This design was run with a modified .lib file in place of the original IHP SG13G2 PDK's. Gate delays, capacitances and power were changed (see the excerpt below), so these are not the results of the original IHP SG13G2. The PDK's .lef, .gds and wire RC files are unchanged.

[src/rtl/eeg_sample_loader.sv]
// Purpose : receives one EEG window of unsigned 16-bit ADC samples and writes them,
//           converted to double-width fixed point, into intermediate-result memory.
// Latency : a write request (mem_wr_en) appears 1 cycle after a sample is accepted.
// Backpressure: adc_ready drops while a buffered write waits for mem_gnt, or once the
//           whole window has been accepted.
//
// Ports:
//   clk, rst_n            clock, asynchronous active-low reset
//   start, abort          window start pulse / synchronous soft abort (abort wins)
//   adc_data/valid/ready  sample stream handshake
//   mem_wr_en/addr/data   write request; completes on mem_wr_en && mem_gnt
//   mem_width             always DOUBLE_WIDTH
//   busy, load_done       window in progress / one-cycle pulse after the last write
//   dropped               sticky flag: a sample was offered while idle
module eeg_sample_loader #(
  parameter int NUM_SAMPLES   = 3840,
  parameter int ADDR_W        = 16,
  parameter int BASE_ADDR     = 0,
  parameter int ADC_FRAC_BITS = 12,
  parameter int Q_DOUBLE      = 20
) (
  input  logic              clk,
  input  logic              rst_n,
  input  logic              start,
  input  logic              abort,
  input  logic [15:0]       adc_data,
  input  logic              adc_valid,
  output logic              adc_ready,
  output logic              mem_wr_en,
  output logic [ADDR_W-1:0] mem_addr,
  output logic [29:0]       mem_data,
  output logic              mem_width,
  input  logic              mem_gnt,
  output logic              busy,
  output logic              load_done,
  output logic              dropped
);

  localparam int CNT_W = $clog2(NUM_SAMPLES + 1);
  localparam int SHIFT = Q_DOUBLE - ADC_FRAC_BITS;
  localparam logic DOUBLE_WIDTH = 1'b1;

  // The drain phase is not a separate state: it is LOAD with the sample
  // counter at NUM_SAMPLES, which already forces adc_ready low.
  typedef enum logic [0:0] {
    S_IDLE = 1'b0,
    S_LOAD = 1'b1
  } state_t;

  state_t           state;
  state_t           state_nxt;
  logic [CNT_W-1:0] acc_cnt;   // samples accepted this window
  logic [CNT_W-1:0] wr_idx;    // index of the write currently pending / next to issue
  logic             complete;  // pending write accepted by the arbiter this cycle
  logic             xfer;      // sample accepted this cycle
  logic             last_done; // final write of the window completes this cycle
  logic [29:0]      conv_data;

  assign mem_width = DOUBLE_WIDTH;
  assign busy      = (state == S_LOAD);
  assign mem_addr  = ADDR_W'(BASE_ADDR) + ADDR_W'(wr_idx);
  // Code / 2^ADC_FRAC_BITS re-expressed with Q_DOUBLE fractional bits; the
  // largest code stays below the sign bit, so no saturation is required.
  assign conv_data = {14'b0, adc_data} << SHIFT;

  always_comb begin
    complete  = mem_wr_en && mem_gnt;
    // Combinational from mem_gnt so a granted write frees the buffer in the
    // same cycle, giving one sample per cycle when the arbiter keeps up.
    adc_ready = (state == S_LOAD) && (acc_cnt < CNT_W'(NUM_SAMPLES)) &&
                (!mem_wr_en || mem_gnt);
    xfer      = adc_valid && adc_ready;
    last_done = (state == S_LOAD) && complete && (wr_idx == CNT_W'(NUM_SAMPLES - 1));

    state_nxt = state;
    if (abort) begin
      state_nxt = S_IDLE;
    end else begin
      case (state)
        S_IDLE:  if (start) state_nxt = S_LOAD;
        S_LOAD:  if (last_done) state_nxt = S_IDLE;
        default: state_nxt = S_IDLE;
      endcase
    end
  end

  always_ff @(posedge clk or negedge rst_n) begin
    if (!rst_n) begin
      state     <= S_IDLE;
      acc_cnt   <= '0;
      wr_idx    <= '0;
      mem_wr_en <= 1'b0;
      mem_data  <= '0;
      load_done <= 1'b0;
      dropped   <= 1'b0;
    end else begin
      state     <= state_nxt;
      load_done <= last_done && !abort;

      // A start that abort overrides does not count, so it leaves dropped alone.
      if ((state == S_IDLE) && start && !abort) begin
        dropped <= 1'b0;
      end else if ((state == S_IDLE) && adc_valid) begin
        dropped <= 1'b1;
      end

      if (abort) begin
        acc_cnt   <= '0;
        wr_idx    <= '0;
        mem_wr_en <= 1'b0;
        mem_data  <= '0;
      end else if (state == S_IDLE) begin
        if (start) begin
          acc_cnt <= '0;
          wr_idx  <= '0;
        end
      end else if (last_done) begin
        acc_cnt   <= '0;
        wr_idx    <= '0;
        mem_wr_en <= 1'b0;
      end else begin
        if (complete) begin
          wr_idx <= wr_idx + CNT_W'(1);
        end
        // A new sample reloads the buffer even while the old one is being
        // granted, keeping mem_wr_en high for back-to-back writes.
        if (xfer) begin
          acc_cnt   <= acc_cnt + CNT_W'(1);
          mem_wr_en <= 1'b1;
          mem_data  <= conv_data;
        end else if (complete) begin
          mem_wr_en <= 1'b0;
        end
      end
    end
  end

endmodule

[config.mk]
export PLATFORM = ihp-sg13g2
export DESIGN_NAME = eeg_sample_loader
export DESIGN_NICKNAME = d
export VERILOG_FILES = /design/src/rtl/eeg_sample_loader.sv
export SDC_FILE = /design/constraint.sdc
export NUM_CORES = 1
export LEC_CHECK = 0
export ABC_AREA = 1
export BUFFER_PORTS_ARGS = -buffer_cell sg13g2_buf_2
export CORE_MARGIN = 35
export CORE_UTILIZATION = 47
export DETAILED_ROUTE_END_ITERATION = 8
export LIB_FILES = /design/modified/sg13g2_stdcell_typ_1p20V_25C.lib
export PLACE_DENSITY = 0.78
export RECOVER_POWER = 100
export SKIP_CTS_REPAIR_TIMING = 1
export SLEW_MARGIN = 20
export SYNTH_ARGS = -nofsm -noshare
export SYNTH_HDL_FRONTEND = slang
export SYNTH_SLANG_ARGS = --single-unit
export TNS_END_PERCENT = 1
[constraint.sdc]
create_clock -name clk -period 0.89 [get_ports clk]
set_input_delay 0.0445 -clock clk [delete_from_list [all_inputs] [get_ports clk]]
set_output_delay 0.0445 -clock clk [all_outputs]
set_load 0.02 [all_outputs]
[ihp-sg13g2_excerpts/config.mk]
# Some lines of ihp-sg13g2/config.mk
# The design's config.mk overrides what is set with ?=.
export DONT_USE_CELLS += \
sg13g2_lgcp_1 \
sg13g2_sighold \
sg13g2_slgcp_1 \
sg13g2_dfrbp_2
export MIN_ROUTING_LAYER    ?= Metal2
export MAX_ROUTING_LAYER    ?= Metal5
[ihp-sg13g2_excerpts/tech.lef]
# Some lines of ihp-sg13g2/lef/sg13g2_tech.lef
LAYER Metal1
  TYPE ROUTING ;
  DIRECTION HORIZONTAL ;
  PITCH 0.42 ;
  WIDTH 0.16 ;
END Metal1
LAYER Metal2
  TYPE ROUTING ;
  DIRECTION VERTICAL ;
  PITCH 0.48 ;
  WIDTH 0.20 ;
END Metal2
LAYER Metal3
  TYPE ROUTING ;
  DIRECTION HORIZONTAL ;
  PITCH 0.42 ;
  WIDTH 0.20 ;
END Metal3
LAYER Metal4
  TYPE ROUTING ;
  DIRECTION VERTICAL ;
  PITCH 0.48 ;
  WIDTH 0.20 ;
END Metal4
LAYER Metal5
  TYPE ROUTING ;
  DIRECTION HORIZONTAL ;
  PITCH 0.42 ;
  WIDTH 0.20 ;
END Metal5
# Some lines of ihp-sg13g2/lef/sg13g2_stdcell.lef
SITE CoreSite
  CLASS CORE ;
  SIZE 0.48 BY 3.78 ;
END CoreSite
[ihp-sg13g2_excerpts/setRC.tcl]
# Some lines of ihp-sg13g2/setRC.tcl
# Resistance in kohm and capacitance in pF, per um of wire. Final timing uses extracted values instead.
set_layer_rc -layer Metal2 -resistance 2.53519E-03 -capacitance 1.69121E-04
set_layer_rc -layer Metal3 -resistance 1.54329E-03 -capacitance 1.82832E-04
set_layer_rc -layer Metal4 -resistance 6.31424E-04 -capacitance 1.66454E-04
set_layer_rc -layer Metal5 -resistance 6.84051E-04 -capacitance 8.57431E-05
set_wire_rc -signal -resistance 2.07259E-03 -capacitance 1.73072E-04
set_wire_rc -clock -resistance 2.48603E-03 -capacitance 1.44812E-04
[ihp-sg13g2_excerpts/modified/cells.lib]
/* modified .lib (not the original values) */
/* An excerpt, not the whole library; the values are the modified ones that the flow read. Cells:
   for some kinds of gate, the type with the most total area after synthesis. Some cells of the
   worst setup path after synthesis are included. Delay tables are given for some arcs of that path,
   cut to the rows and columns near its slews and loads. Where several tables fit an arc's edges,
   the slowest sets its delay; tables that set no delay on this path are left out. The other tables
   are samples, cut to their first index points. Other cells, attributes and tables are omitted. */
/* /design/modified/sg13g2_stdcell_typ_1p20V_25C.lib (modified) */
library (sg13g2_stdcell_typ_1p20V_25C) {
  delay_model : table_lookup;
  capacitive_load_unit (1,pf);
  leakage_power_unit : "1pW";
  time_unit : "1ns";
  voltage_unit : "1V";
  input_threshold_pct_fall : 50;
  input_threshold_pct_rise : 50;
  nom_voltage : 1.2;
  output_threshold_pct_fall : 50;
  output_threshold_pct_rise : 50;
  slew_lower_threshold_pct_fall : 20;
  slew_lower_threshold_pct_rise : 20;
  slew_upper_threshold_pct_fall : 80;
  slew_upper_threshold_pct_rise : 80;
  power_lut_template (POWER_7x7ds1) {
    variable_1 : input_transition_time;
    variable_2 : total_output_net_capacitance;
  }
  lu_table_template (TIMING_DELAY_7x7ds1) {
    variable_1 : input_net_transition;
    variable_2 : total_output_net_capacitance;
  }
  power_lut_template (passive_POWER_7x1ds1) {
    variable_1 : input_transition_time;
  }
  cell (sg13g2_a21oi_1) {
    area : 9.072;
    cell_leakage_power : 101.885;
    pin (Y) {
      direction : "output";
      function : "!((A1*A2)+B1)";
      internal_power () {
        related_pin : "B1";
        rise_power (POWER_7x7ds1) {
          index_1 ("0.0186, 0.0966, 0.174");
          index_2 ("0.001, 0.0234");
          values ( \
            "0.00403475, 0.00483976", \
            "0.0039278, 0.00439202", \
            "0.00420486, 0.00425429" \
          );
        }
      }
    }
    pin (A1) {
      direction : "input";
      capacitance : 0.00295364;
    }
    pin (A2) {
      direction : "input";
      capacitance : 0.0029885;
    }
    pin (B1) {
      direction : "input";
      capacitance : 0.00282072;
    }
  }
  cell (sg13g2_a22oi_1) {
    area : 10.8486;
    pin (Y) {
      direction : "output";
      function : "!((A1*A2)+(B1*B2))";
      timing () {
        related_pin : "A2";
        timing_sense : negative_unate;
        timing_type : combinational;
        when : "(A1 * B1)";
        cell_fall (TIMING_DELAY_7x7ds1) {
          index_1 ("0.0186, 0.0966");
          index_2 ("0.001, 0.0234, 0.039");
          values ( \
            "0.0290294, 0.0860112, 0.124534", \
            "0.0471427, 0.10841, 0.147174" \
          );
        }
      }
    }
    pin (A1) {
      direction : "input";
      capacitance : 0.00304154;
    }
    pin (A2) {
      direction : "input";
      capacitance : 0.00303378;
    }
    pin (B1) {
      direction : "input";
      capacitance : 0.00297711;
    }
    pin (B2) {
      direction : "input";
      capacitance : 0.00295508;
    }
  }
  cell (sg13g2_buf_1) {
    area : 7.2576;
    cell_leakage_power : 118.039;
    pin (X) {
      direction : "output";
      function : "A";
    }
    pin (A) {
      direction : "input";
      capacitance : 0.00221812;
    }
  }
  cell (sg13g2_buf_2) {
    area : 9.072;
    pin (X) {
      direction : "output";
      function : "A";
      timing () {
        related_pin : "A";
        timing_sense : positive_unate;
        timing_type : combinational;
        cell_rise (TIMING_DELAY_7x7ds1) {
          index_1 ("0.0186, 0.0966");
          index_2 ("0.001, 0.0468");
          values ( \
            "0.0482187, 0.108534", \
            "0.0804172, 0.141662" \
          );
        }
      }
    }
    pin (A) {
      direction : "input";
      capacitance : 0.00256687;
    }
  }
  cell (sg13g2_dfrbpq_1) {
    area : 48.9888;
    cell_leakage_power : 541.147;
    pin (Q) {
      direction : "output";
      function : "IQ";
      timing () {
        related_pin : "CLK";
        timing_sense : non_unate;
        timing_type : rising_edge;
        cell_rise (TIMING_DELAY_7x7ds1) {
          index_1 ("0.0186, 0.0966");
          index_2 ("0.0234, 0.039");
          values ( \
            "0.1994, 0.238385", \
            "0.233732, 0.272821" \
          );
        }
      }
    }
    pin (CLK) {
      direction : "input";
      capacitance : 0.00326822;
      internal_power () {
        rise_power (passive_POWER_7x1ds1) {
          index_1 ("0.0186, 0.0966, 0.174");
          values ( \
            "0.013698, 0.013219, 0.0132518" \
          );
        }
      }
    }
    pin (D) {
      direction : "input";
      capacitance : 0.00167515;
    }
    pin (RESET_B) {
      direction : "input";
      capacitance : 0.00600226;
    }
    ff (IQ,IQN) {
      clear : "RESET_B'";
      clocked_on : "CLK";
      next_state : "D";
    }
  }
  cell (sg13g2_inv_1) {
    area : 5.4432;
    cell_leakage_power : 58.593;
    pin (Y) {
      direction : "output";
      function : "!(A)";
      timing () {
        related_pin : "A";
        timing_sense : negative_unate;
        timing_type : combinational;
        cell_fall (TIMING_DELAY_7x7ds1) {
          index_1 ("0.0186, 0.0966, 0.174");
          index_2 ("0.001, 0.0234, 0.039");
          values ( \
            "0.0127256, 0.0461748, 0.0682291", \
            "0.0253979, 0.075424, 0.0995085", \
            "0.0322604, 0.0972128, 0.12555" \
          );
        }
      }
      internal_power () {
        related_pin : "A";
        rise_power (POWER_7x7ds1) {
          index_1 ("0.0186, 0.0966, 0.174");
          index_2 ("0.001, 0.0234, 0.039");
          values ( \
            "0.00203462, 0.00261639, 0.00260839", \
            "0.00203401, 0.00229254, 0.00239526", \
            "0.00227988, 0.0022179, 0.00227996" \
          );
        }
      }
    }
    pin (A) {
      direction : "input";
      capacitance : 0.00220794;
    }
  }
  cell (sg13g2_nand2_1) {
    area : 7.2576;
    cell_leakage_power : 71.4961;
    pin (Y) {
      direction : "output";
      function : "!(A*B)";
      timing () {
        related_pin : "B";
        timing_sense : negative_unate;
        timing_type : combinational;
        cell_fall (TIMING_DELAY_7x7ds1) {
          index_1 ("0.0186, 0.0966");
          index_2 ("0.001, 0.0234, 0.039");
          values ( \
            "0.0329572, 0.120485, 0.180347", \
            "0.0561127, 0.155156, 0.215756" \
          );
        }
      }
    }
    pin (A) {
      direction : "input";
      capacitance : 0.00300137;
    }
    pin (B) {
      direction : "input";
      capacitance : 0.00309724;
    }
  }
  cell (sg13g2_nor2_1) {
    area : 7.2576;
    cell_leakage_power : 84.582;
    pin (Y) {
      direction : "output";
      function : "!(A+B)";
    }
    pin (A) {
      direction : "input";
      capacitance : 0.00343597;
    }
    pin (B) {
      direction : "input";
      capacitance : 0.00329854;
    }
  }
  cell (sg13g2_nor3_1) {
    area : 9.072;
    pin (Y) {
      direction : "output";
      function : "!(A+B+C)";
      timing () {
        related_pin : "A";
        timing_sense : negative_unate;
        timing_type : combinational;
        cell_rise (TIMING_DELAY_7x7ds1) {
          index_1 ("0.0186, 0.0966");
          index_2 ("0.001, 0.0234, 0.039");
          values ( \
            "0.0698576, 0.250798, 0.375049", \
            "0.0931294, 0.275715, 0.400356" \
          );
        }
      }
    }
    pin (A) {
      direction : "input";
      capacitance : 0.00340241;
    }
    pin (B) {
      direction : "input";
      capacitance : 0.00341515;
    }
    pin (C) {
      direction : "input";
      capacitance : 0.0032756;
    }
  }
  cell (sg13g2_o21ai_1) {
    area : 9.072;
    cell_leakage_power : 100.046;
    pin (Y) {
      direction : "output";
      function : "!((A1+A2)*B1)";
      timing () {
        related_pin : "A1";
        timing_sense : negative_unate;
        timing_type : combinational;
        cell_rise (TIMING_DELAY_7x7ds1) {
          index_1 ("0.0186, 0.0966");
          index_2 ("0.001, 0.0234");
          values ( \
            "0.0634994, 0.212446", \
            "0.0905809, 0.24323" \
          );
        }
      }
    }
    pin (A1) {
      direction : "input";
      capacitance : 0.00286582;
    }
    pin (A2) {
      direction : "input";
      capacitance : 0.00283951;
    }
    pin (B1) {
      direction : "input";
      capacitance : 0.00272819;
    }
  }
  cell (sg13g2_tiehi) {
    area : 7.2576;
    cell_leakage_power : 60.3887;
    pin (L_HI) {
      direction : "output";
      function : "1";
    }
  }
  cell (sg13g2_xnor2_1) {
    area : 14.5152;
    cell_leakage_power : 188.924;
    pin (Y) {
      direction : "output";
      function : "!(A^B)";
      timing () {
        related_pin : "A";
        timing_sense : non_unate;
        timing_type : combinational;
        cell_rise (TIMING_DELAY_7x7ds1) {
          index_1 ("0.0186, 0.0966, 0.174");
          index_2 ("0.001, 0.0234, 0.039");
          values ( \
            "0.0353575, 0.12117, 0.179626", \
            "0.0532596, 0.142079, 0.200771", \
            "0.0643807, 0.160139, 0.219338" \
          );
        }
      }
    }
    pin (A) {
      direction : "input";
      capacitance : 0.00460987;
    }
    pin (B) {
      direction : "input";
      capacitance : 0.00417241;
    }
  }
}
# results with the modified .lib
Yosys cells after proc, flatten, opt, wreduce, memory -nomap -nowiden
Cells that the tools add are included.
- ROM bits: 0
- word-level logic and storage cells: 61
- memory bits (writable): 0
- memories kept: 0
- input port bits: 22
- output and inout bits: 52
- latch bits: 0
- register bits after elaboration: 58
- shift operators: 0
- multiplexer cells: 24
- bitwise gates (word level): 1
- add/sub/neg operators: 2
- reductions and logical operators: 22
- multipliers: 0
- order comparisons: 1
- equality and inequality tests: 4
- div/mod/pow operators: 0
- operators by type and width (cell ; count):
    30-bit 2-to-1 mux ; 4
    12-bit 2-to-1 mux ; 9
    12-bit by 1-bit adder with 12-bit output, second input constant ; 2
    12-bit equality test, second input constant ; 1
    12-bit less-than comparator, second input constant ; 1
    1-bit logical AND ; 10
    1-bit 2-to-1 mux ; 10
    4-bit by 2-bit != test with 1-bit output, second input constant ; 2
    2-bit AND reduction ; 3
    2-bit nonzero test ; 3
    4-bit nonzero test ; 1
    3-bit AND reduction ; 1
    3-bit nonzero test ; 1
    1-bit logical NOT ; 2
    2-bit != test, second input constant ; 1
    1-bit one-hot mux with 2 select lines ; 1
    1-bit logical OR ; 1
    1-bit NOT ; 1

Longest topological paths before layout
- depth after elaboration: 8
- mapped depth: 10
- depth with buffers taken out: 10

Worst setup path after synthesis
OpenSTA, ideal clock, no wires.
- kind: flip-flop to flip-flop
- start: register state (netlist: busy)
- end: register acc_cnt[6]
- library setup time: 102 ps
- stages on the path, launching flop included: 10
- period minus slack after synthesis: 1078 ps
- data arrival time: 976 ps
- required time: 788 ps
- setup slack: -188 ps
- cell sequence: dfrbpq_1 inv_1 nor3_1 nand2_1 inv_1 nand2_1 inv_1 buf_2 a22oi_1 inv_1
- longest elaborated chain between the ends: 5
- elaborated cells between the ends (all ways): 11
- classes of those cells: eq/ne (1); mux (3); reduce/logical (7)
- ends and longest elaborated chain (what ; RTL line ; source):
    from (decl) ; 50 ; state_t state;
    from (signal assigned) ; 97 ; state <= state_nxt;
    1-bit logical AND (2 in a row) ; 70 ; adc_ready = (state == S_LOAD) && (acc_cnt < CNT_W'(NUM_SAMPLES)) &&
    net adc_ready ; 28 ; output logic adc_ready,
    1-bit logical AND ; 72 ; xfer = adc_valid && adc_ready;
    4-bit by 2-bit != test with 1-bit output (no source line) ; - ;
    2-bit AND reduction (no source line) ; - ;
    to (signal assigned) ; 128 ; acc_cnt <= acc_cnt + CNT_W'(1);
    to (decl) ; 52 ; logic [CNT_W-1:0] acc_cnt;
The timed path passes the listed nets, and every way through them passes these cells.
A chain may end at the register's enable or synchronous reset.

Worst setup path after layout
- start: register acc_cnt[2]
- end: register acc_cnt[9]
- longest elaborated chain between the ends: 6
- elaborated cells between the ends (all ways): 11
- classes of those cells: add/sub (1); order compare (1); eq/ne (1); mux (4); reduce/logical (4)
- ends and longest elaborated chain (what ; RTL line):
    12-bit less-than comparator ; 70
    1-bit logical AND (2 in a row) ; 70
    1-bit logical AND ; 72
    4-bit by 2-bit != test with 1-bit output (no source line) ; -
    2-bit AND reduction (no source line) ; -
Parallel ways exist; a longest one is shown, timed or not. The select of a mux whose other input is x is not followed.

The excerpt's cells in the synthesized netlist
- cells by type (cell ; count ; total area (µm²)):
    dfrbpq_1 ; 44 ; 2155.5
    inv_1 ; 71 ; 386.5
    a21oi_1 ; 30 ; 272.2
    a22oi_1 ; 21 ; 227.8
    nand2_1 ; 21 ; 152.4
    nor2_1 ; 20 ; 145.2
    buf_1 ; 19 ; 137.9
    nor3_1 ; 9 ; 81.6
    xnor2_1 ; 5 ; 72.6
    buf_2 ; 3 ; 27.2
    o21ai_1 ; 3 ; 27.2
    tiehi ; 1 ; 7.3
    other types (9) ; 21 ; 248.6
    total ; 268 ; 3941.9

Slew, load and delay along the worst setup path after synthesis
OpenSTA, ideal clock, no wires.
- kind: flip-flop to flip-flop
- clock arrival at the launching flip-flop: 0.0000 ns
- arcs (cell ; arc ; transitions ; input transition (ns) ; fanout ; output load (pF) ; arc delay (ns)):
    dfrbpq_1 ; CLK to Q ; rise to rise ; 0.0000 ; 5 ; 0.0321 ; 0.2129
    inv_1 ; A to Y ; rise to fall ; 0.1240 ; 3 ; 0.0096 ; 0.0492
    nor3_1 ; A to Y ; fall to rise ; 0.0351 ; 2 ; 0.0230 ; 0.2532
    nand2_1 ; A to Y ; rise to fall ; 0.2906 ; 3 ; 0.0108 ; 0.1420
    inv_1 ; A to Y ; fall to rise ; 0.1109 ; 3 ; 0.0125 ; 0.0568
    nand2_1 ; B to Y ; rise to fall ; 0.0471 ; 2 ; 0.0049 ; 0.0575
    inv_1 ; A to Y ; fall to rise ; 0.0485 ; 5 ; 0.0151 ; 0.0474
    buf_2 ; A to X ; rise to rise ; 0.0466 ; 10 ; 0.0303 ; 0.0985
    a22oi_1 ; A2 to Y ; rise to fall ; 0.0623 ; 1 ; 0.0022 ; 0.0423
    inv_1 ; A to Y ; fall to rise ; 0.0316 ; 1 ; 0.0017 ; 0.0165
- data arrival time: 0.9762 ns
- required time: 0.7884 ns
- setup slack: -0.1878 ns

# results with the modified .lib
==> impl_metrics.yaml <==
timing:
  relSlewSlack_pct: 90.6
  hold_viol: 0
  fin_hold_ws_ns: 0.0190
  skew_ns: 0.00700
  final_max_slew_viol_count: 0
  fmax_ghz: 0.996
  drv_fanout: 0
  finalCritPeriodShare_pct: 113
  setup_violations: 30
  worst_pin_slew_ns: 0.236
  rsz0062_at_grt: "yes"
  fin_ws_ns: -0.114
  finalCriticalPeriod_ns: 1.00
die:
  ios: 74
  start_util_pct: 49.7
  coreArea_um2: 7930
  nWellTaps: 0
  die_w_um: 162
  die_y_um: 162
  rows: 23
  dieArea_um2: 26100
cells_and_area:
  final_core_util_pct: 67.0
  final_nets: 421
  antenna_cells: 0
  drive_above_1_share_pct: 16.6
  area_growth_pct: 34.8
  fillCellCount: 409
placement:
  routabilityCongestion: 0.527
  dp_hpwl_um: 7810
  place_ws_ns: -0.118
  io_buffers: 54
power:
  p_comb_share_pct: 9.8
  intPower_mw: 4.34
  powerDensity_nw_per_um2: 966
  vdd_drop_max_mv: 12.1
  swShare_pct: 15.6
  switching_power_mw: 0.799
  power_leakage_nw: 199
  seq_power_share_pct: 67.9
  clockPowerShare_pct: 22.3
clocking:
  cts_sinks: 44
  cts_buffer_depth: 2
  clk_pin_slew_ns: 0.04
  numCtsBuffers: 9
  clock_latency_ns: 0.19
  clockRootBuffer: "buf_4"
  htree_levels: 3
  cts_tree: "built"
flow_run:
  max_cap_violations: 0
critical_path:
  arrival_ns: 1.09
  cp-end-kind: "register"
  cp_max_fo: 4
  worstSetupStartpointType: "register"
  critPathBufInv: 2
  path_class: "register to register"
  crit_family: "simple AND/OR/NAND/NOR gates"
  path_depth: 8
  timing.rr.start: "acc_cnt[2]$_DFFE_PN0P_"
  worstReg2RegEnd: "acc_cnt[9]$_DFFE_PN0P_"
  worst_r2r_path_depth: 8
  required_ns: 0.98
  r2r_slack_ns: -0.11
  critPathMaxStageDelay_ns: 0.17
  path_cells: "nand3_1 > nor3_2 > nand3_1 > nor3_2 > buf_2 > xnor2_1 > a21oi_1 > inv_1"
  cp_slowest_cell: "dfrbpq_1"
hold_path:
  hp-class: "input port to register"
  hp-start: "adc_valid"
  min_path_cells: 3
  holdPathEnd: "dropped$_DFFE_PN0P_"
logic_synthesis:
  yosysMostFrequentCell: "inv_1"
  synth-seq-area-share_pct: 54.7
  ys_ff_latch: 44
  synth_area_leaders: "dfrbpq_1, inv_1, a21oi_1"
  ys.flop_type: "dfrbpq_1"
  syn_inst: 268
  postSynthAreaPerCell_um2: 14.7
  synth_cell_types: 21
  synth_top_area_share_pct: 54.7
  synth_top_cell_by_area: "dfrbpq_1"
  synth_common_cells: "inv_1, dfrbpq_1, a21oi_1"
  synth_warnings: 1
  syn_area_um2: 3940
detailed_routing:
  routed_wl_um: 9790
  wl_per_cell_um: 24.2
  firstDrtPassIters: 4
  drt-initial-drc-count: 95
  drc: 0
  viasPerCell: 5.11
  vias: 2063
  ant_nets: 0
global_routing:
  grt_pass1_vias: 1946
  grt_pass1_wl_um: 13400
  grt_max_degree: 9
  antenna_found_initial: 0
  grt_remaining_overflow: 0
  track_usage_pct: 4.69
run_status:
  outcome: "finished with violations"
  violations: "negative setup slack"
## logic make-up after synthesis
| family | after synthesis | synth area share [%] |
|---|---|---|
| compound gates | 56 | 14.1 |
| xor+xnor | 7 | 2.58 |
| buf+inv | 93 | 14.0 |
| flops | 44 | 54.7 |
| other cells | 2 | 0.368 |
| simple gates | 66 | 14.3 |
## metrics by stage
step	area [um2]	std cells	power, mW	TNS (ns)
floorplan	4100	285	3.76	-1.25
global placement	4820	365	3.97	-1.39
detailed placement	4820	365	3.98	-2.34
CTS	5030	381	5.12	-3.08
global route	5320	404	5.29	-3.86
finish	5320	404	5.14	-1.27
## routing by layer
| metal | global-route usage [%] | vias up | wire length [um] |
|---|---|---|---|
| Metal5 | 0 | - | 0 |
| Metal4 | 0 | 0 | 329 |
| Metal3 | 7.44 | 60 | 4080 |
| Metal2 | 11.7 | 888 | 5370 |
| Metal1 | - | 1115 | - |
## registers in the layout, summed over array words and instances, names as in the netlist
signal	flops
acc_cnt	12
busy	1
mem_wr_en	1
wr_idx	12
load_done	1
mem_data	16
dropped	1
## power groups by stage
stage / registers (mW) / clock network [mW] / logic, mW
6_report: 3.49 / 1.14 / 0.505
2_1_floorplan: 3.56 / 0 / 0.200
3_3_place_gp: 3.52 / 0 / 0.445
3_5_place_dp: 3.53 / 0 / 0.455
4_1_cts: 3.48 / 1.18 / 0.457
5_1_grt: 3.49 / 1.25 / 0.547
## worst register-to-register path: cells and delay by family (launching register included)
kind | cells | stage delay [ns]
compound gates | 1 | 0.04
xor+xnor | 1 | 0.05
buf+inv | 2 | 0.12
flops | 1 | 0.17
simple gates | 4 | 0.53
## final cells by class
cell class / count / area [um2] / share of cell area [%]
Timing Repair Buffer: 125 / 1140 / 21.5
Multi-Input combinational cell: 129 / 1270 / 24.0
Sequential cell: 44 / 2160 / 40.7
Clock buffer: 16 / 210 / 3.96
Tie cell: 19 / 138 / 2.59
Inverter: 71 / 388 / 7.30
## worst max path at each step
stage	slack, ns	to	from
2_1_floorplan	-0.06	wr_idx[10]$_DFFE_PN0P_	wr_idx[0]$_DFFE_PN0P_
3_3_place_gp	-0.07	mem_data[17]$_DFFE_PN0P_	busy$_DFF_PN0_
3_5_place_dp	-0.12	mem_data[9]$_DFFE_PN0P_	busy$_DFF_PN0_
4_1_cts	-0.14	mem_data[9]$_DFFE_PN0P_	busy$_DFF_PN0_
5_1_grt	-0.18	acc_cnt[9]$_DFFE_PN0P_	acc_cnt[1]$_DFFE_PN0P_
6_report	-0.11	acc_cnt[9]$_DFFE_PN0P_	acc_cnt[2]$_DFFE_PN0P_
## layout by cell type (no fill, tap or decap), types with 8 or more instances in the layout
cell type,instances
buf_2,27
nor2_1,20
dfrbpq_1,39
buf_4,15
nand2_2,8
dlygate4sd3_1,17
inv_1,70
a21oi_1,29
tielo,18
nand2_1,14
buf_1,81
a22oi_1,21
nor3_1,8
(Power assumes the default switching activity.)
